<file path="src/rtl/z80_uart_bus_seq.sv">
// Z80 I/O cycle to 16550 bus sequencer: timed cs/rd/wr strobes,
// WAIT stretching and read-data latch for the CPU.
module z80_uart_bus_seq #(
  parameter logic [7:0] PORT_ADDR   = 8'hEF,
  parameter int         SETUP_CYC   = 2,
  parameter int         STROBE_CYC  = 4,
  parameter int         HOLD_CYC    = 2,
  parameter int         SYNC_STAGES = 2
) (
  input  logic       clk,
  input  logic       reset,
  input  logic       iorq_n,
  input  logic       rd_n,
  input  logic       wr_n,
  input  logic       m1_n,
  input  logic [7:0] a_lo,
  input  logic [2:0] a_hi,
  input  logic [7:0] d_cpu_in,
  output logic [7:0] d_cpu_out,
  output logic       d_cpu_oe,
  output logic       ioge,
  output logic       wait_n,
  output logic [2:0] uart_a,
  input  logic [7:0] uart_d_in,
  output logic [7:0] uart_d_out,
  output logic       uart_d_oe,
  output logic       uart_cs_n,
  output logic       uart_rd_n,
  output logic       uart_wr_n,
  output logic       busy
);

  typedef enum logic [2:0] {
    S_IDLE,
    S_SETUP,
    S_STROBE,
    S_HOLD,
    S_DONE
  } state_t;

  localparam int MAX_AB = (SETUP_CYC > STROBE_CYC) ? SETUP_CYC : STROBE_CYC;
  localparam int MAX_C  = (MAX_AB > HOLD_CYC) ? MAX_AB : HOLD_CYC;
  localparam int CW     = $clog2(MAX_C + 1);

  localparam logic [CW-1:0] SETUP_LD  =
    CW'((SETUP_CYC > 0) ? SETUP_CYC - 1 : 0);
  localparam logic [CW-1:0] STROBE_LD =
    CW'((STROBE_CYC > 0) ? STROBE_CYC - 1 : 0);
  localparam logic [CW-1:0] HOLD_LD   =
    CW'((HOLD_CYC > 0) ? HOLD_CYC - 1 : 0);

  state_t          state_q, state_d;
  logic [CW-1:0]   cnt_q, cnt_d;
  logic            dir_wr;

  logic [SYNC_STAGES-1:0] iorq_sy, rd_sy, wr_sy, m1_sy;

  always_ff @(posedge clk) begin
    if (reset) begin
      iorq_sy <= '1;
      rd_sy   <= '1;
      wr_sy   <= '1;
      m1_sy   <= '1;
    end else begin
      iorq_sy <= {iorq_sy[SYNC_STAGES-2:0], iorq_n};
      rd_sy   <= {rd_sy[SYNC_STAGES-2:0], rd_n};
      wr_sy   <= {wr_sy[SYNC_STAGES-2:0], wr_n};
      m1_sy   <= {m1_sy[SYNC_STAGES-2:0], m1_n};
    end
  end

  logic iorq_s, rd_s, wr_s, m1_s;
  logic port_hit, hit_s, active;

  assign iorq_s   = iorq_sy[SYNC_STAGES-1];
  assign rd_s     = rd_sy[SYNC_STAGES-1];
  assign wr_s     = wr_sy[SYNC_STAGES-1];
  assign m1_s     = m1_sy[SYNC_STAGES-1];
  assign port_hit = (a_lo == PORT_ADDR);
  assign hit_s    = !iorq_s && m1_s && port_hit && (rd_s ^ wr_s);

  always_ff @(posedge clk) begin
    if (reset) begin
      state_q <= S_IDLE;
      cnt_q   <= '0;
    end else begin
      state_q <= state_d;
      cnt_q   <= cnt_d;
    end
  end

  always_comb begin
    state_d = state_q;
    cnt_d   = cnt_q;
    unique case (state_q)
      S_IDLE: begin
        if (hit_s) begin
          if (SETUP_CYC > 0) begin
            state_d = S_SETUP;
            cnt_d   = SETUP_LD;
          end else begin
            state_d = S_STROBE;
            cnt_d   = STROBE_LD;
          end
        end
      end
      S_SETUP: begin
        if (cnt_q == '0) begin
          state_d = S_STROBE;
          cnt_d   = STROBE_LD;
        end else begin
          cnt_d = cnt_q - CW'(1);
        end
      end
      S_STROBE: begin
        if (cnt_q == '0) begin
          if (HOLD_CYC > 0) begin
            state_d = S_HOLD;
            cnt_d   = HOLD_LD;
          end else begin
            state_d = S_DONE;
            cnt_d   = '0;
          end
        end else begin
          cnt_d = cnt_q - CW'(1);
        end
      end
      S_HOLD: begin
        if (cnt_q == '0) begin
          state_d = S_DONE;
        end else begin
          cnt_d = cnt_q - CW'(1);
        end
      end
      S_DONE: begin
        if (iorq_s) begin
          state_d = S_IDLE;
        end
      end
      default: begin
        state_d = S_IDLE;
        cnt_d   = '0;
      end
    endcase
  end

  // Address, direction and write data are frozen for the whole access.
  always_ff @(posedge clk) begin
    if (reset) begin
      dir_wr     <= 1'b0;
      uart_a     <= '0;
      uart_d_out <= '0;
      d_cpu_out  <= '0;
    end else begin
      if (state_q == S_IDLE && hit_s) begin
        uart_a <= a_hi;
        dir_wr <= !wr_s;
        if (!wr_s) begin
          uart_d_out <= d_cpu_in;
        end
      end
      if (state_q == S_STROBE && cnt_q == '0 && !dir_wr) begin
        d_cpu_out <= uart_d_in;
      end
    end
  end

  assign active    = (state_q == S_SETUP) || (state_q == S_STROBE) ||
                     (state_q == S_HOLD);
  assign uart_cs_n = !active;
  assign uart_rd_n = !(state_q == S_STROBE && !dir_wr);
  assign uart_wr_n = !(state_q == S_STROBE && dir_wr);
  assign uart_d_oe = active && dir_wr;
  assign d_cpu_oe  = (state_q == S_DONE) && !dir_wr && !rd_n && !iorq_n;
  // Raw IDLE term asserts WAIT before the synchronizers catch up.
  assign wait_n    = !(active || (state_q == S_IDLE && !iorq_n && m1_n &&
                                  port_hit));
  assign ioge      = port_hit;
  assign busy      = (state_q != S_IDLE);

endmodule

</file>
<file path="config.mk">
export PLATFORM = asap7
export DESIGN_NAME = z80_uart_bus_seq
export DESIGN_NICKNAME = d
export VERILOG_FILES = /design/src/rtl/z80_uart_bus_seq.sv
export SDC_FILE = /design/constraint.sdc
export NUM_CORES = 1
export LEC_CHECK = 0
export BUFFER_PORTS_ARGS = -buffer_cell BUFx2_ASAP7_75t_R
export CAP_MARGIN = 20
export CORE_MARGIN = 1
export CORE_UTILIZATION = 50
export CORNER = WC
export CTS_BUF_LIST = BUFx8_ASAP7_75t_R
export DETAILED_ROUTE_END_ITERATION = 10
export GPL_ROUTABILITY_DRIVEN = 0
export PLACE_DENSITY = 0.89
export SLEW_MARGIN = 20
export SYNTH_ARGS = -nofsm -noshare
export SYNTH_HDL_FRONTEND = slang
export SYNTH_SLANG_ARGS = --single-unit
</file>
<file path="constraint.sdc">
# times in ps, capacitances in fF
create_clock -name clk -period 530 [get_ports clk]
set_clock_uncertainty 20 [all_clocks]
set_input_delay 132.5 -clock clk [delete_from_list [all_inputs] [get_ports clk]]
set_output_delay 132.5 -clock clk [all_outputs]
set_load 3 [all_outputs]
</file>
<file path="asap7_excerpts/config.mk">
# Excerpt of asap7/config.mk
# The design's config.mk overrides what is set with ?=.
export DONT_USE_CELLS          = *x1p*_ASAP7* *xp*_ASAP7*
export DONT_USE_CELLS          += SDF* ICG*
export PLACE_DENSITY ?= 0.60
export MIN_ROUTING_LAYER       ?= M2
export MIN_CLK_ROUTING_LAYER   ?= M4
export MAX_ROUTING_LAYER       ?= M7
</file>
<file path="asap7_excerpts/tech.lef">
# Excerpt of asap7/lef/asap7_tech_1x_201209.lef
LAYER M1
  TYPE ROUTING ;
  DIRECTION VERTICAL ;
  PITCH 0.036 ;
  WIDTH 0.018 ;
END M1
LAYER M2
  TYPE ROUTING ;
  DIRECTION HORIZONTAL ;
  WIDTH 0.018 ;
  PITCH 0.045 0.036 ;
END M2
LAYER M3
  TYPE ROUTING ;
  DIRECTION VERTICAL ;
  PITCH 0.036 ;
  WIDTH 0.018 ;
END M3
LAYER M4
  TYPE ROUTING ;
  DIRECTION HORIZONTAL ;
  PITCH 0.048 ;
  WIDTH 0.024 ;
END M4
LAYER M5
  TYPE ROUTING ;
  DIRECTION VERTICAL ;
  PITCH 0.048 ;
  WIDTH 0.024 ;
END M5
LAYER M6
  TYPE ROUTING ;
  DIRECTION HORIZONTAL ;
  PITCH 0.064 ;
  WIDTH 0.032 ;
END M6
LAYER M7
  TYPE ROUTING ;
  DIRECTION VERTICAL ;
  PITCH 0.064 ;
  WIDTH 0.032 ;
  TYPE ROUTING ;
  DIRECTION VERTICAL ;
END M7
# Excerpt of asap7/lef/asap7sc7p5t_28_R_1x_220121a.lef
SITE asap7sc7p5t
  CLASS CORE ;
  SIZE 0.054 BY 0.270 ;
END asap7sc7p5t
</file>
<file path="asap7_excerpts/setRC.tcl">
# Excerpt of asap7/setRC.tcl
# kohm/um and fF/um, for estimates until the routed wires are extracted.
set_layer_rc -layer M2 -resistance 4.62311E-02 -capacitance 1.84542E-01
set_layer_rc -layer M3 -resistance 3.63251E-02 -capacitance 1.53955E-01
set_layer_rc -layer M4 -resistance 2.03083E-02 -capacitance 1.89434E-01
set_layer_rc -layer M5 -resistance 1.93005E-02 -capacitance 1.71593E-01
set_layer_rc -layer M6 -resistance 1.18619E-02 -capacitance 1.76146E-01
set_layer_rc -layer M7 -resistance 1.25311E-02 -capacitance 1.47030E-01
set_wire_rc -signal -resistance 3.23151E-02 -capacitance 1.73323E-01
set_wire_rc -clock -resistance 5.13971E-02 -capacitance 1.44549E-01
</file>
<file path="asap7_excerpts/cells.lib">
/* Parts of the Liberty data used for synthesis and timing (excerpt, values as in the source). It
   holds, for a selection of cell families, the type with the most total area after synthesis of run
   1. It also covers part of the worst setup path after layout of run 1. Delay tables are given for
   some arcs of that path. Where several tables fit an arc's edges, the slowest sets its delay;
   tables that set no delay on this path are left out. The other tables are samples, cut to their
   first index points. Units and nominal conditions, the same in each file, are given once.
   Everything else is left out. */
/* asap7/lib/NLDM/asap7sc7p5t_AO_RVT_SS_nldm_211120.lib.gz */
library (asap7sc7p5t_AO_RVT_SS_nldm_211120) {
  delay_model : table_lookup;
  capacitive_load_unit (1,ff);
  leakage_power_unit : "1pW";
  time_unit : "1ps";
  voltage_unit : "1V";
  input_threshold_pct_fall : 50;
  input_threshold_pct_rise : 50;
  nom_temperature : 100;
  nom_voltage : 0.63;
  output_threshold_pct_fall : 50;
  output_threshold_pct_rise : 50;
  slew_lower_threshold_pct_fall : 10;
  slew_lower_threshold_pct_rise : 10;
  slew_upper_threshold_pct_fall : 90;
  slew_upper_threshold_pct_rise : 90;
  operating_conditions (PVT_0P63V_100C) {
    process : 1;
    temperature : 100;
    voltage : 0.63;
  }
  lu_table_template (delay_template_7x7_x1) {
    variable_1 : input_net_transition;
    variable_2 : total_output_net_capacitance;
  }
  cell (AOI21x1_ASAP7_75t_R) {
    area : 0.11664;
    pin (Y) {
      direction : output;
      function : "(!A1 * !B) + (!A2 * !B)";
      timing () {
        related_pin : "B";
        timing_sense : negative_unate;
        timing_type : combinational;
        when : "(A1 * !A2)";
        cell_fall (delay_template_7x7_x1) {
          index_1 ("5, 10, 20, 40, 80, 160, 320");
          index_2 ("0.36, 0.72, 1.44, 2.88, 5.76, 11.52, 23.04");
          values ( \
            "7.54271, 8.94355, 11.7421, 17.096, 27.7262, 48.7609, 90.5385", \
            "9.34375, 10.7954, 13.5252, 18.9195, 29.5741, 50.6164, 92.3416", \
            "12.3471, 14.2213, 17.3243, 22.6154, 33.2502, 54.3644, 96.0555", \
            "16.5252, 19.1656, 23.3249, 30.1635, 41.1507, 62.0488, 103.577", \
            "22.3744, 25.931, 31.9735, 41.4654, 55.6346, 77.4629, 118.696", \
            "30.7902, 35.6054, 43.9406, 56.9606, 76.8699, 106.009, 150.045", \
            "42.9402, 49.5255, 60.7004, 78.4038, 106.171, 147.247, 206.729" \
          );
        }
      }
    }
    pin (A1) {
      direction : input;
      capacitance : 1.02945;
    }
    pin (A2) {
      direction : input;
      capacitance : 0.885352;
    }
    pin (B) {
      direction : input;
      capacitance : 1.06635;
    }
  }
}
/* asap7/lib/NLDM/asap7sc7p5t_INVBUF_RVT_SS_nldm_220122.lib.gz */
library (asap7sc7p5t_INVBUF_RVT_SS_nldm_211120) {
  lu_table_template (delay_template_7x7_x1) {
    variable_1 : input_net_transition;
    variable_2 : total_output_net_capacitance;
  }
  cell (BUFx2_ASAP7_75t_R) {
    area : 0.0729;
    pin (Y) {
      direction : output;
      function : "A";
      timing () {
        related_pin : "A";
        timing_sense : positive_unate;
        timing_type : combinational;
        cell_fall (delay_template_7x7_x1) {
          index_1 ("5, 10, 20, 40, 80, 160, 320");
          index_2 ("1.44, 2.88, 5.76, 11.52, 23.04, 46.08, 92.16");
          values ( \
            "27.6902, 32.3373, 40.2369, 54.6986, 82.7959, 138.678, 250.223", \
            "29.3422, 33.9744, 41.8852, 56.3616, 84.4575, 140.361, 251.908", \
            "32.9584, 37.607, 45.5072, 60.0092, 88.1342, 144.035, 255.588", \
            "39.9892, 44.6455, 52.5143, 66.8659, 94.9252, 150.788, 262.339", \
            "51.0861, 56.051, 64.2226, 78.8034, 106.827, 162.144, 273.686", \
            "65.5947, 71.0918, 79.6918, 94.6481, 122.853, 178.479, 288.892", \
            "84.2326, 90.3932, 99.7744, 115.247, 143.56, 199.475, 310.949" \
          );
        }
      }
    }
    pin (A) {
      direction : input;
      capacitance : 0.5065;
    }
  }
  cell (BUFx6f_ASAP7_75t_R) {
    area : 0.1458;
    leakage_power () {
      value : 5657.71;
    }
    pin (Y) {
      direction : output;
      function : "A";
    }
    pin (A) {
      direction : input;
      capacitance : 1.11924;
    }
  }
}
/* asap7/lib/NLDM/asap7sc7p5t_OA_RVT_SS_nldm_211120.lib.gz */
library (asap7sc7p5t_OA_RVT_SS_nldm_211120) {
  cell (OA211x2_ASAP7_75t_R) {
    area : 0.11664;
    leakage_power () {
      value : 2244.72;
    }
    pin (Y) {
      direction : output;
      function : "(A1 * B * C) + (A2 * B * C)";
    }
    pin (A1) {
      direction : input;
      capacitance : 0.452518;
    }
    pin (A2) {
      direction : input;
      capacitance : 0.481403;
    }
    pin (B) {
      direction : input;
      capacitance : 0.364942;
    }
    pin (C) {
      direction : input;
      capacitance : 0.375156;
    }
  }
}
/* asap7/lib/NLDM/asap7sc7p5t_SEQ_RVT_SS_nldm_220123.lib */
library (asap7sc7p5t_SEQ_RVT_SS_nldm_220123) {
  power_lut_template (passive_power_template_7x1) {
    variable_1 : input_transition_time;
  }
  cell (DFFHQNx1_ASAP7_75t_R) {
    area : 0.2916;
    leakage_power () {
      value : 3148.24;
    }
    pin (QN) {
      direction : output;
      function : "IQN";
    }
    pin (CLK) {
      direction : input;
      capacitance : 0.446638;
      internal_power () {
        when : "(!D * !QN)";
        fall_power (passive_power_template_7x1) {
          index_1 ("5, 10, 20");
          values ( \
            "0.451302, 0.449199, 0.445102" \
          );
        }
      }
    }
    pin (D) {
      direction : input;
      capacitance : 0.524726;
    }
    ff (IQN,IQNN) {
      clocked_on : "CLK";
      next_state : "!D";
    }
  }
}
/* asap7/lib/NLDM/asap7sc7p5t_SIMPLE_RVT_SS_nldm_211120.lib.gz */
library (asap7sc7p5t_SIMPLE_RVT_SS_nldm_211120) {
  lu_table_template (delay_template_7x7_x1) {
    variable_1 : input_net_transition;
    variable_2 : total_output_net_capacitance;
  }
  cell (AND5x2_ASAP7_75t_R) {
    area : 0.2916;
    pin (Y) {
      direction : output;
      function : "(A * B * C * D * E)";
      timing () {
        related_pin : "E";
        timing_sense : positive_unate;
        timing_type : combinational;
        cell_rise (delay_template_7x7_x1) {
          index_1 ("5, 10, 20, 40, 80, 160, 320");
          index_2 ("5.76, 11.52, 23.04, 46.08, 92.16, 184.32, 368.64");
          values ( \
            "73.4575, 94.1477, 132.132, 206.246, 353.888, 648.875, 1238.82", \
            "74.9466, 95.5762, 133.603, 207.703, 355.331, 650.351, 1240.3", \
            "77.3268, 98.0299, 136.018, 210.127, 357.77, 652.858, 1242.72", \
            "81.2352, 101.884, 139.911, 214.025, 361.648, 656.757, 1246.61", \
            "87.4116, 108.187, 146.21, 220.31, 367.953, 662.954, 1252.9", \
            "96.2637, 117.314, 155.589, 229.813, 377.411, 672.512, 1262.36", \
            "107.701, 129.332, 167.969, 242.494, 390.244, 685.423, 1275.25" \
          );
        }
      }
    }
    pin (A) {
      direction : input;
      capacitance : 0.930814;
    }
    pin (B) {
      direction : input;
      capacitance : 0.885103;
    }
    pin (C) {
      direction : input;
      capacitance : 0.912315;
    }
    pin (D) {
      direction : input;
      capacitance : 0.881985;
    }
    pin (E) {
      direction : input;
      capacitance : 0.86807;
    }
  }
  cell (NAND2x1_ASAP7_75t_R) {
    area : 0.08748;
    leakage_power () {
      value : 1019.9;
    }
    pin (Y) {
      direction : output;
      function : "(!A) + (!B)";
    }
    pin (A) {
      direction : input;
      capacitance : 0.924899;
    }
    pin (B) {
      direction : input;
      capacitance : 0.924444;
    }
  }
}
</file>
== The excerpt's cells in the synthesized netlist of run 1 ==
{| class="wikitable"
|+ Instances and area
! cell !! number !! area of all instances (um^2)
|-
| DFFHQNx1 || 34 || 9.914
|-
| OA211x2 || 20 || 2.333
|-
| NAND2x1 || 18 || 1.575
|-
| BUFx6f || 10 || 1.458
|-
| BUFx2 || 18 || 1.312
|-
| AOI21x1 || 3 || 0.350
|-
| AND5x2 || 1 || 0.292
|-
| other types (17) || 84 || 7.130
|-
| all cells || 188 || 24.363
|}

== Worst setup path after layout of run 1, arc by arc ==
Loads are pin plus wire capacitance. Wire resistance can move a delay away from a plain table lookup.

* Kind: input to output
* Arrival at the input port: 132.5 ps

{| class="wikitable"
|+ Arc by arc
! cell !! arc !! transitions !! wire delay to the input (ps) !! slew at the input (ps) !! fanout !! output load (fF) !! arc delay (ps)
|-
| BUFx2 || A to Y || rise to rise || 0.0 || 0.1 || 1 || 0.69 || 19.8
|-
| AND4x1 || D to Y || rise to rise || 0.1 || 11.4 || 1 || 0.96 || 47.0
|-
| AND5x2 || E to Y || rise to rise || 0.1 || 26.1 || 2 || 1.43 || 62.9
|-
| AND4x1 || D to Y || rise to rise || 0.2 || 25.1 || 1 || 1.11 || 50.8
|-
| AOI21x1 || B to Y || rise to fall || 0.1 || 30.0 || 1 || 0.64 || 16.2
|-
| BUFx2 || A to Y || fall to fall || 0.1 || 32.2 || 1 || 3.20 || 42.6
|}

* Arrival: 372.6 ps
* Data required time: 377.5 ps
* Slack: 4.9 ps

==> key figures, run 1 <==
Worst hold path
  • Hold Path End: wr_sy[1]$_SDFF_PP1_
  • Hold Crit Start: wr_sy[0]$_SDFF_PP1_
  • Cell count of the worst hold path: 1
  • HP Class: reg -> reg

Logic synthesis
  • Mapped Avg Cell Area: 0.1296 um2
  • Synthesized Nets: 221
  • Post-synthesis register bit count: 34
  • Synth area leader: DFFHQNx1
  • Post-synthesis sequential area ratio: 0.4069
  • Cell variety after synth: 24
  • Top cell type's share of synthesized area: 0.4069
  • Post-Syn Area: 24.36 um2
  • Ranking of synthesized cells by area: DFFHQNx1 41%, OA211x2 9.6%, NAND2x1 6.5%
  • Cells after Synth: 188
  • YS warnings: 1

STA
  • Final setup violation count: 0
  • Slew HR: 0.6132
  • Worst slew pin tran: 123.8 ps
  • Max-slew violations: 0
  • RSZ-0062 raised after global routing: no
  • Hold Slack: 47.29 ps
  • Max frequency: 1904 MHz
  • Min Tclk post-route: 525.1 ps
  • Fin crit share: 0.9907
  • Setup_tns: 0 ps
  • Hold Vio Cnt, Final: 0

Drt
  • Drt drc: 0
  • Vias/cell: 5.829
  • Drt initial violations: 42
  • Total Wirelength: 421 um
  • Routed Antenna Nets: 0
  • DRT Pass-1 Iters: 4
  • WL/cell: 1.498 um
  • Vias post-DR: 1,638

Placed design
  • Number of port buffers: 59
  • Detailed placement HPWL: 325.6 um
  • DP Cell Count: 273
  • Post-placement cell area: 27.28 um2

Outcome
  • Status: finished clean

Run
  • Max-cap violations: 0

CTS
  • Clock slew at reported path FFs: 20 ps
  • CTS tree: done
  • TritonCTS buffer count: 5
  • Hold Buf Count CTS: 0
  • CTS root buffer: BUFx8
  • Post-CTS setup buffers: 0
  • CTS H-tree depth: 2
  • Clock latency on the worst-skew pair: 66 ps
  • Resize count post-CTS: 0
  • Clk buf depth: 2
  • Clock net sink count: 34

Floorplanning
  • Die Wd: 8.980 um
  • Core box area: 46.66 um2
  • Core Rows: 25
  • Starting Density: 0.5222
  • I/O Pins: 60
  • Die Area: 80.64 um2
  • Die Ht: 8.980 um

Layout
  • Finished Layout Cells: 281
  • Final instance area: 28.45 um2
  • ANT cells: 0
  • Commonest non-fill, non-tap cell in the layout: BUFx2
  • Layout fillers: 232
  • Area delta synth->final: 16.76%
  • Share of cells above drive strength 1: 0.4805
  • Most frequent cells in the layout: 64 x BUFx2, 33 x DFFHQNx1, 32 x INVx1
  • Nets: 263

Pwr
  • Peak supply drop: 1082 uV
  • Total power: 0.1298 mW
  • Leak: 393.7 nW
  • Power density cells: 4563 mW/mm2

Worst setup path
  • Worst r2r src: state_q[0]$_SDFFE_PP0P_
  • Startpoint types: input port
  • Worst Setup End Kind: output pin
  • Worst R2R Setup Slack: 104 ps
  • Worst r2r dst: uart_d_out[0]$_SDFFE_PP0P_
  • Worst reg-to-reg path cell count: 6
  • WP data required: 378 ps
  • CP Max Fanout: 2
  • CP Data Arrival Time: 373 ps
  • Crit path kind: in -> out

Global route
  • Grt ovf: 0
  • First-pass GRT wire length: 700 um
  • Vias in the first global route: 1,720
  • Pin count of the biggest net entering global routing: 25
  • GR Util All Layers: 0.07049
[routing by layer]
layer	track usage	up-vias	wire length, um
M5	0.04011	0	27
M4	0.04565	31	48
M7	0	-	0
M1	-	688	-
M3	0.1316	104	189
M2	0.1308	815	156
M6	0	0	0
[flip-flops by register name, summed over array words and instances, names as in the netlist]
| signal | flops |
|---|---|
| uart_a | 3 |
| iorq_sy | 2 |
| state_q | 3 |
| rd_sy | 2 |
| dir_wr | 1 |
| wr_sy | 2 |
| uart_d_out | 8 |
| m1_sy | 2 |
| d_cpu_out | 8 |
| cnt_q | 3 |
[layout make-up]
cell class / count / area [um2] / area share
clock buffers: 6 / 1.050 / 0.03690
clock inverters: 2 / 0.1021 / 0.003588
inverters: 31 / 1.356 / 0.04767
multi-input cells: 93 / 9.798 / 0.3444
flip-flops and latches: 34 / 9.929 / 0.3491
well taps: 50 / 1.458 / 0.05126
repair buffers: 65 / 4.753 / 0.1671
[worst max-delay path: stages]
cell and delay [ps]:
BUFx2 20, AND4x1 47, AND5x2 63, AND4x1 51, AOI21x1 16, BUFx2 43
[kinds of logic (layout without fill, tap and decap cells)]
family	Yosys count	count (layout)	synth area share
AND/OR/NAND/NOR	46	46	0.1927
buffers and inverters	61	104	0.1909
AO/OA/AOI/OAI	46	46	0.2029
XOR/XNOR	1	1	0.006583
flip-flops	34	34	0.4069
[power by group]
group          switching (mW)  total (mW)  internal [mW]
registers             0.00102      0.0628         0.0617
clock network          0.0196      0.0502         0.0306
logic                 0.00844      0.0167        0.00800
[cell usage after synthesis]
library cell,instances
DFFHQNx1,34
INVx1,31
OA211x2,20
BUFx2,18
NAND2x1,18
AO21x1,16
BUFx6f,10
OR2x2,6
AND4x1,5
AND3x1,4
OA21x2,4
AND4x2,3
AOI21x1,3
NOR2x1,3
AND5x1,2
AOI211x1,2
BUFx12f,2
AND2x2,1
AND5x2,1
AO21x2,1
NAND3x2,1
OR4x1,1
OR5x1,1
XOR2x2,1
[worst max-delay path by stage]
stage | endpoint | slack (ps) | from | cells past startpoint
5_1_grt | wait_n | 1 | a_lo[7] | 6
3_5_place_dp | wait_n | 0.5 | a_lo[7] | 6
2_1_floorplan | wait_n | 28 | a_lo[7] | 5
6_report | wait_n | 5 | a_lo[7] | 6
4_1_cts | wait_n | 0.07 | a_lo[7] | 6
3_3_place_gp | wait_n | 3 | a_lo[7] | 6
[per-stage QoR]
step / utilization / setup WS, ps
3_5_place_dp: 0.5847 / 0.4804
6_report: 0.6097 / 4.907
5_1_grt: 0.6097 / 1.434
2_1_floorplan: - / 27.94
3_3_place_gp: 0.5847 / 2.924
4_1_cts: 0.6094 / 0.07200
Note: power is estimated with default switching activity, not from simulation.
==> run 2: changes to the inputs <==
Settings changed: CORE_UTILIZATION 50 to 35, PLACE_DENSITY 0.89 to 0.69.
==> key figures, run 2 (synthesized netlist as in run 1, its figures left out) <==
CTS
  • TritonCTS buffer count: 5 (unchanged)
  • Clock net sink count: 34 (unchanged)
  • Clk buf depth: 2 (unchanged)
  • Post-CTS setup buffers: 0 (unchanged)
  • Clock slew at reported path FFs: 20 ps (about the same)
  • CTS H-tree depth: 2 (unchanged)
  • Resize count post-CTS: 0 (unchanged)
  • CTS root buffer: BUFx8 (unchanged)
  • Clock latency on the worst-skew pair: 66 ps (about the same)
  • CTS tree: done (unchanged)
  • Hold Buf Count CTS: 0 (unchanged)

Worst setup path
  • Crit path kind: in -> out (unchanged)
  • CP Data Arrival Time: 370 ps (was 373 ps)
  • Worst Setup End Kind: output pin (unchanged)
  • Worst reg-to-reg path cell count: 6 (unchanged)
  • Top cell by count, worst path: AND4x1
  • Startpoint types: input port (unchanged)
  • CP Max Fanout: 2 (unchanged)
  • WP data required: 378 ps (about the same)
  • CP peak stage delay: 63 ps (about the same)
  • CP cell instances: BUFx2, AND4x1, AND5x2, AND4x1, AOI21x1, BUFx3 (was BUFx2, AND4x1, AND5x2, AND4x1, AOI21x1, BUFx2)
  • Slowest CP cell: AND5x2 (unchanged)

STA
  • Fin crit share: 0.9850 (was 0.9907)
  • Max frequency: 1916 MHz (was 1904 MHz)
  • Final setup violation count: 0 (unchanged)
  • Hold Vio Cnt, Final: 0 (unchanged)
  • Worst slew pin tran: 126.0 ps (was 123.8 ps)
  • Max-slew violations: 0 (unchanged)
  • Slew HR: 0.6064 (was 0.6132)
  • Setup_tns: 0 ps (unchanged)
  • Min Tclk post-route: 522.1 ps (was 525.1 ps)
  • RSZ-0062 raised after global routing: no (unchanged)

Outcome
  • Status: finished clean (unchanged)

Global route
  • GR Util All Layers: 0.05019 (was 0.07049)
  • Grt ovf: 0 (unchanged)
  • Vias in the first global route: 1,641 (was 1,720)
  • M4 usage: 0.02844 (was 0.04565)
  • Busiest layer in global routing: M2 (was M3)
  • M2 Use GR: 0.1007 (was 0.1308)
  • First-pass GRT wire length: 691 um (was 700 um)
  • M3 Use GR: 0.09065 (was 0.1316)
  • Pin count of the biggest net entering global routing: 22 (was 25)

Placed design
  • Detailed placement HPWL: 338.7 um (was 325.6 um)
  • Post-placement cell area: 27.70 um2 (was 27.28 um2)
  • Number of port buffers: 59 (unchanged)

Floorplanning
  • Core box area: 67.36 um2 (was 46.66 um2)
  • I/O Pins: 60 (unchanged)
  • Die Wd: 10.34 um (was 8.980 um)
  • Die Ht: 10.34 um (was 8.980 um)
  • Core Rows: 30 (was 25)
  • Die Area: 107.0 um2 (was 80.64 um2)
  • Starting Density: 0.3617 (was 0.5222)

Layout
  • Biggest regs: d_cpu_out: 8 flops, uart_d_out: 8 flops (unchanged)
  • Commonest non-fill, non-tap cell in the layout: BUFx2 (unchanged)
  • Nets: 264 (was 263)
  • Area delta synth->final: 17.71% (was 16.76%)
  • Final instance area: 28.68 um2 (was 28.45 um2)
  • ANT cells: 0 (unchanged)
  • Most frequent cells in the layout: 64 x BUFx2, 34 x DFFHQNx1, 33 x INVx1 (was 64 x BUFx2, 33 x DFFHQNx1, 32 x INVx1)
  • Share of cells above drive strength 1: 0.4719 (was 0.4805)

Worst hold path
  • Cell count of the worst hold path: 1 (unchanged)
  • HP Class: reg -> reg (unchanged)

Drt
  • DR WL M3: 182 um (was 189 um)
  • Drt drc: 0 (unchanged)
  • Wire length on M4: 49 um (was 48 um)
  • Routed Antenna Nets: 0 (unchanged)
  • Vias post-DR: 1,637 (was 1,638)
  • Drt initial violations: 32 (was 42)
  • M2 WL: 167 um (was 156 um)
  • Vias/cell: 5.625 (was 5.829)
  • DRT Pass-1 Iters: 4 (unchanged)
  • Total Wirelength: 426 um (was 421 um)
  • WL/cell: 1.464 um (was 1.498 um)

Pwr
  • Power density cells: 4347 mW/mm2 (was 4563 mW/mm2)
  • Leak: 393.1 nW (was 393.7 nW)
  • Peak supply drop: 1372 uV (was 1082 uV)

Run
  • Max-cap violations: 0 (unchanged)
==> run 2: cell types whose count changed in the layout (fill, tap and decap cells not counted) <==
cell and delta:
INVx1 +1, DFFHQNx2 -1, DFFHQNx1 +1, BUFx8 -1, INVx2 -1, BUFx6f +1
==> run 2: metal layers <==
layer	share of wire	vias to the layer above
M6	0	0
M1	-	689
M2	0.39	828
M5	0.063	0
M7	0	-
M4	0.12	28
M3	0.43	92
==> run 2: layout make-up <==
class	count	area (um2)
Clock buffer	5	0.8748
Timing Repair Buffer	66	4.899
Tap cell	60	1.750
Sequential cell	34	9.914
Inverter	31	1.356
Multi-Input combinational cell	93	9.798
Clock inverter	2	0.08748
Fill cell	365	38.68
==> run 2: worst paths after layout <==
kind / startpoint / endpoint / slack (ps)
max: a_lo[7] / wait_n / 8
min: wr_sy[0]$_SDFF_PP1_ / wr_sy[1]$_SDFF_PP1_ / 47
max reg2reg: state_q[0]$_SDFFE_PP0P_ / uart_d_out[4]$_SDFFE_PP0P_ / 87
min reg2reg: wr_sy[0]$_SDFF_PP1_ / wr_sy[1]$_SDFF_PP1_ / 47
==> run 2: where the power goes <==
group / switching, mW / internal [mW] / total, mW
Sequential: 0.00125 / 0.0618 / 0.0631
Combinational: 0.00830 / 0.00841 / 0.0170
Clock: 0.0190 / 0.0256 / 0.0446
==> run 2: critical path, delay by kind of cell <==
| kind | cells | cell delay (ps) |
|---|---|---|
| AO/OA/AOI/OAI | 1 | 16 |
| AND/OR/NAND/NOR | 3 | 161 |
| buffers and inverters | 2 | 59 |
==> run 2: metrics by stage <==
stage | power (mW) | instances | utilization | hold slack (ps) | setup WS, ps
global route | 0.1283 | 291 | 0.4258 | 48.34 | 3.152
detailed placement | 0.08196 | 284 | 0.4113 | 47.86 | 3.186
floorplan | 0.07632 | 188 | - | 47.36 | 27.94
finish | 0.1247 | 291 | 0.4258 | 47.10 | 7.946
CTS | 0.1256 | 291 | 0.4255 | 47.33 | 3.163
global placement | 0.08191 | 284 | 0.4113 | 47.72 | 4.992
==> run 3: changes to the inputs <==
Settings changed: PLACE_DENSITY 0.69 to 0.55.
==> key figures, run 3 (synthesized netlist as in run 1, its figures left out) <==
STA
  • Worst slew pin tran: 144.7 ps (was 126.0 ps)
  • Min Tclk post-route: 521.3 ps (was 522.1 ps)
  • Slew HR: 0.5477 (was 0.6064)
  • Hold Slack: 47.91 ps (was 47.10 ps)
  • Final WS setup: 8.701 ps (was 7.946 ps)
  • Max-slew violations: 0 (unchanged)
  • Fin crit share: 0.9836 (was 0.9850)
  • Hold Vio Cnt, Final: 0 (unchanged)
  • Final setup violation count: 0 (unchanged)
  • Max frequency: 1918 MHz (was 1916 MHz)
  • RSZ-0062 raised after global routing: no (unchanged)
  • Setup_tns: 0 ps (unchanged)

Global route
  • GR Util All Layers: 0.05299 (was 0.05019)
  • First-pass GRT wire length: 742 um (was 691 um)
  • Pin count of the biggest net entering global routing: 29 (was 22)
  • Busiest layer in global routing: M2 (unchanged)
  • Grt ovf: 0 (unchanged)
  • Vias in the first global route: 1,698 (was 1,641)
  • M4 usage: 0.02807 (was 0.02844)
  • M3 Use GR: 0.09466 (was 0.09065)
  • M2 Use GR: 0.1109 (was 0.1007)

CTS
  • Clock slew at reported path FFs: 20 ps (about the same)
  • Hold Buf Count CTS: 0 (unchanged)
  • CTS root buffer: BUFx8 (unchanged)
  • CTS tree: done (unchanged)
  • Clock latency on the worst-skew pair: 65 ps (was 66 ps)
  • Clk buf depth: 2 (unchanged)
  • Clock net sink count: 34 (unchanged)
  • TritonCTS buffer count: 5 (unchanged)
  • Post-CTS setup buffers: 0 (unchanged)
  • CTS H-tree depth: 2 (unchanged)

Drt
  • Vias/cell: 5.674 (was 5.625)
  • DRT Pass-1 Iters: 3 (was 4)
  • Drt initial violations: 73 (was 32)
  • Drt drc: 0 (unchanged)
  • Routed Antenna Nets: 0 (unchanged)
  • Vias post-DR: 1,651 (was 1,637)
  • WL/cell: 1.519 um (was 1.464 um)
  • Total Wirelength: 442 um (was 426 um)

Floorplanning
  • I/O Pins: 60 (unchanged)
  • Die Wd: 10.34 um (unchanged)
  • Core Rows: 30 (unchanged)
  • Die Area: 107.0 um2 (unchanged)
  • Core box area: 67.36 um2 (unchanged)
  • Starting Density: 0.3617 (unchanged)
  • Die Ht: 10.34 um (unchanged)

Pwr
  • Switch share: 0.2308 (was 0.2288)
  • Power density cells: 4363 mW/mm2 (was 4347 mW/mm2)
  • P_int: 0.09562 mW (was 0.09576 mW)
  • Leak: 391.2 nW (was 393.1 nW)
  • Reg power frac: 0.503 (was 0.506)
  • Switching power: 0.02881 mW (was 0.02853 mW)
  • Peak supply drop: 1349 uV (was 1372 uV)
  • Gate power share: 0.138 (was 0.136)
  • Clock power share: 0.359 (was 0.358)

Worst setup path
  • WP data required: 378 ps (about the same)
  • Startpoint types: input port (unchanged)
  • CP Data Arrival Time: 369 ps (was 370 ps)
  • Crit path kind: in -> out (unchanged)
  • Worst r2r src: state_q[2]$_SDFFE_PP0P_ (was state_q[0]$_SDFFE_PP0P_)
  • Worst r2r dst: uart_d_out[0]$_SDFFE_PP0P_ (was uart_d_out[4]$_SDFFE_PP0P_)
  • Worst R2R Setup Slack: 96 ps (was 87 ps)
  • Worst Setup End Kind: output pin (unchanged)
  • CP Max Fanout: 2 (unchanged)
  • Worst reg-to-reg path cell count: 5 (was 6)

Worst hold path
  • Hold Crit Start: rd_sy[0]$_SDFF_PP1_ (was wr_sy[0]$_SDFF_PP1_)
  • HP Class: reg -> reg (unchanged)
  • Cell count of the worst hold path: 1 (unchanged)
  • Hold Path End: rd_sy[1]$_SDFF_PP1_ (was wr_sy[1]$_SDFF_PP1_)

Layout
  • Most frequent cells in the layout: 65 x BUFx2, 34 x DFFHQNx1, 33 x INVx1 (was 64 x BUFx2, 34 x DFFHQNx1, 33 x INVx1)
  • Share of cells above drive strength 1: 0.4719 (unchanged)
  • Finished Layout Cells: 291 (unchanged)
  • Nets: 264 (unchanged)
  • Layout fillers: 386 (was 365)
  • Biggest regs: d_cpu_out: 8 flops, uart_d_out: 8 flops (unchanged)
  • Area delta synth->final: 17.42% (was 17.71%)
  • Commonest non-fill, non-tap cell in the layout: BUFx2 (unchanged)
  • ANT cells: 0 (unchanged)

Placed design
  • Detailed placement HPWL: 331.4 um (was 338.7 um)
  • DP Cell Count: 284 (unchanged)
  • DP Worst Slack: 3.259 ps (was 3.186 ps)
  • Number of port buffers: 59 (unchanged)

Outcome
  • Status: finished clean (unchanged)

Run
  • Max-cap violations: 0 (unchanged)
run 3: cell count changes in the layout (fill, tap and decap cells not counted):
cell	before	now
BUFx6f	1	0
BUFx2	64	65
run 3: what timing repair did:
item,in CTS,in global routing
gates resized for setup,0,1
endpoints found under the hold margin,0,0
setup endpoints to repair,0,1
run 3: final cells by class:
type,count,area (um2),share of cell area
timing repair buffer,66,4.826,0.1687
clock buffer,5,0.8748,0.03058
tap,60,1.750,0.06116
sequential,34,9.914,0.3466
clock inverter,2,0.08748,0.003058
multi-input combinational,93,9.798,0.3425
inverter,31,1.356,0.04740
run 3: worst max path at each step:
stage / start / to / slack, ps
finish: a_lo[7] / wait_n / 9
global route: a_lo[7] / wait_n / 1
CTS: a_lo[7] / wait_n / 3
detailed placement: a_lo[7] / wait_n / 3
global placement: a_lo[7] / wait_n / 3
floorplan: a_lo[7] / wait_n / 28
run 3: power by group through the flow:
stage | logic [mW] | registers [mW] | clock network (mW)
2_1_floorplan | 0.0117 | 0.0646 | 0
3_3_place_gp | 0.0172 | 0.0648 | 0
3_5_place_dp | 0.0171 | 0.0648 | 0
4_1_cts | 0.0172 | 0.0628 | 0.0461
5_1_grt | 0.0182 | 0.0629 | 0.0477
6_report | 0.0172 | 0.0628 | 0.0448
run 3: metal layers:
layer | up-vias | wire length, um
M7 | - | 0
M6 | 0 | 0
M5 | 0 | 29
M4 | 31 | 42
M3 | 85 | 191
M2 | 846 | 179
M1 | 689 | -
run 3: critical path, stage by stage:
cell and delay [ps]:
BUFx2 19, AND4x1 46, AND5x2 63, AND4x1 51
AOI21x1 16, BUFx3 40
run 3: stage by stage:
| stage | util | total power [mW] | instance area (um2) |
|---|---|---|---|
| CTS | 0.4245 | 0.1261 | 28.59 |
| global route | 0.4247 | 0.1288 | 28.61 |
| detailed placement | 0.4102 | 0.08188 | 27.63 |
| global placement | 0.4102 | 0.08197 | 27.63 |
| finish | 0.4247 | 0.1248 | 28.61 |
| floorplan | - | 0.07632 | 24.36 |
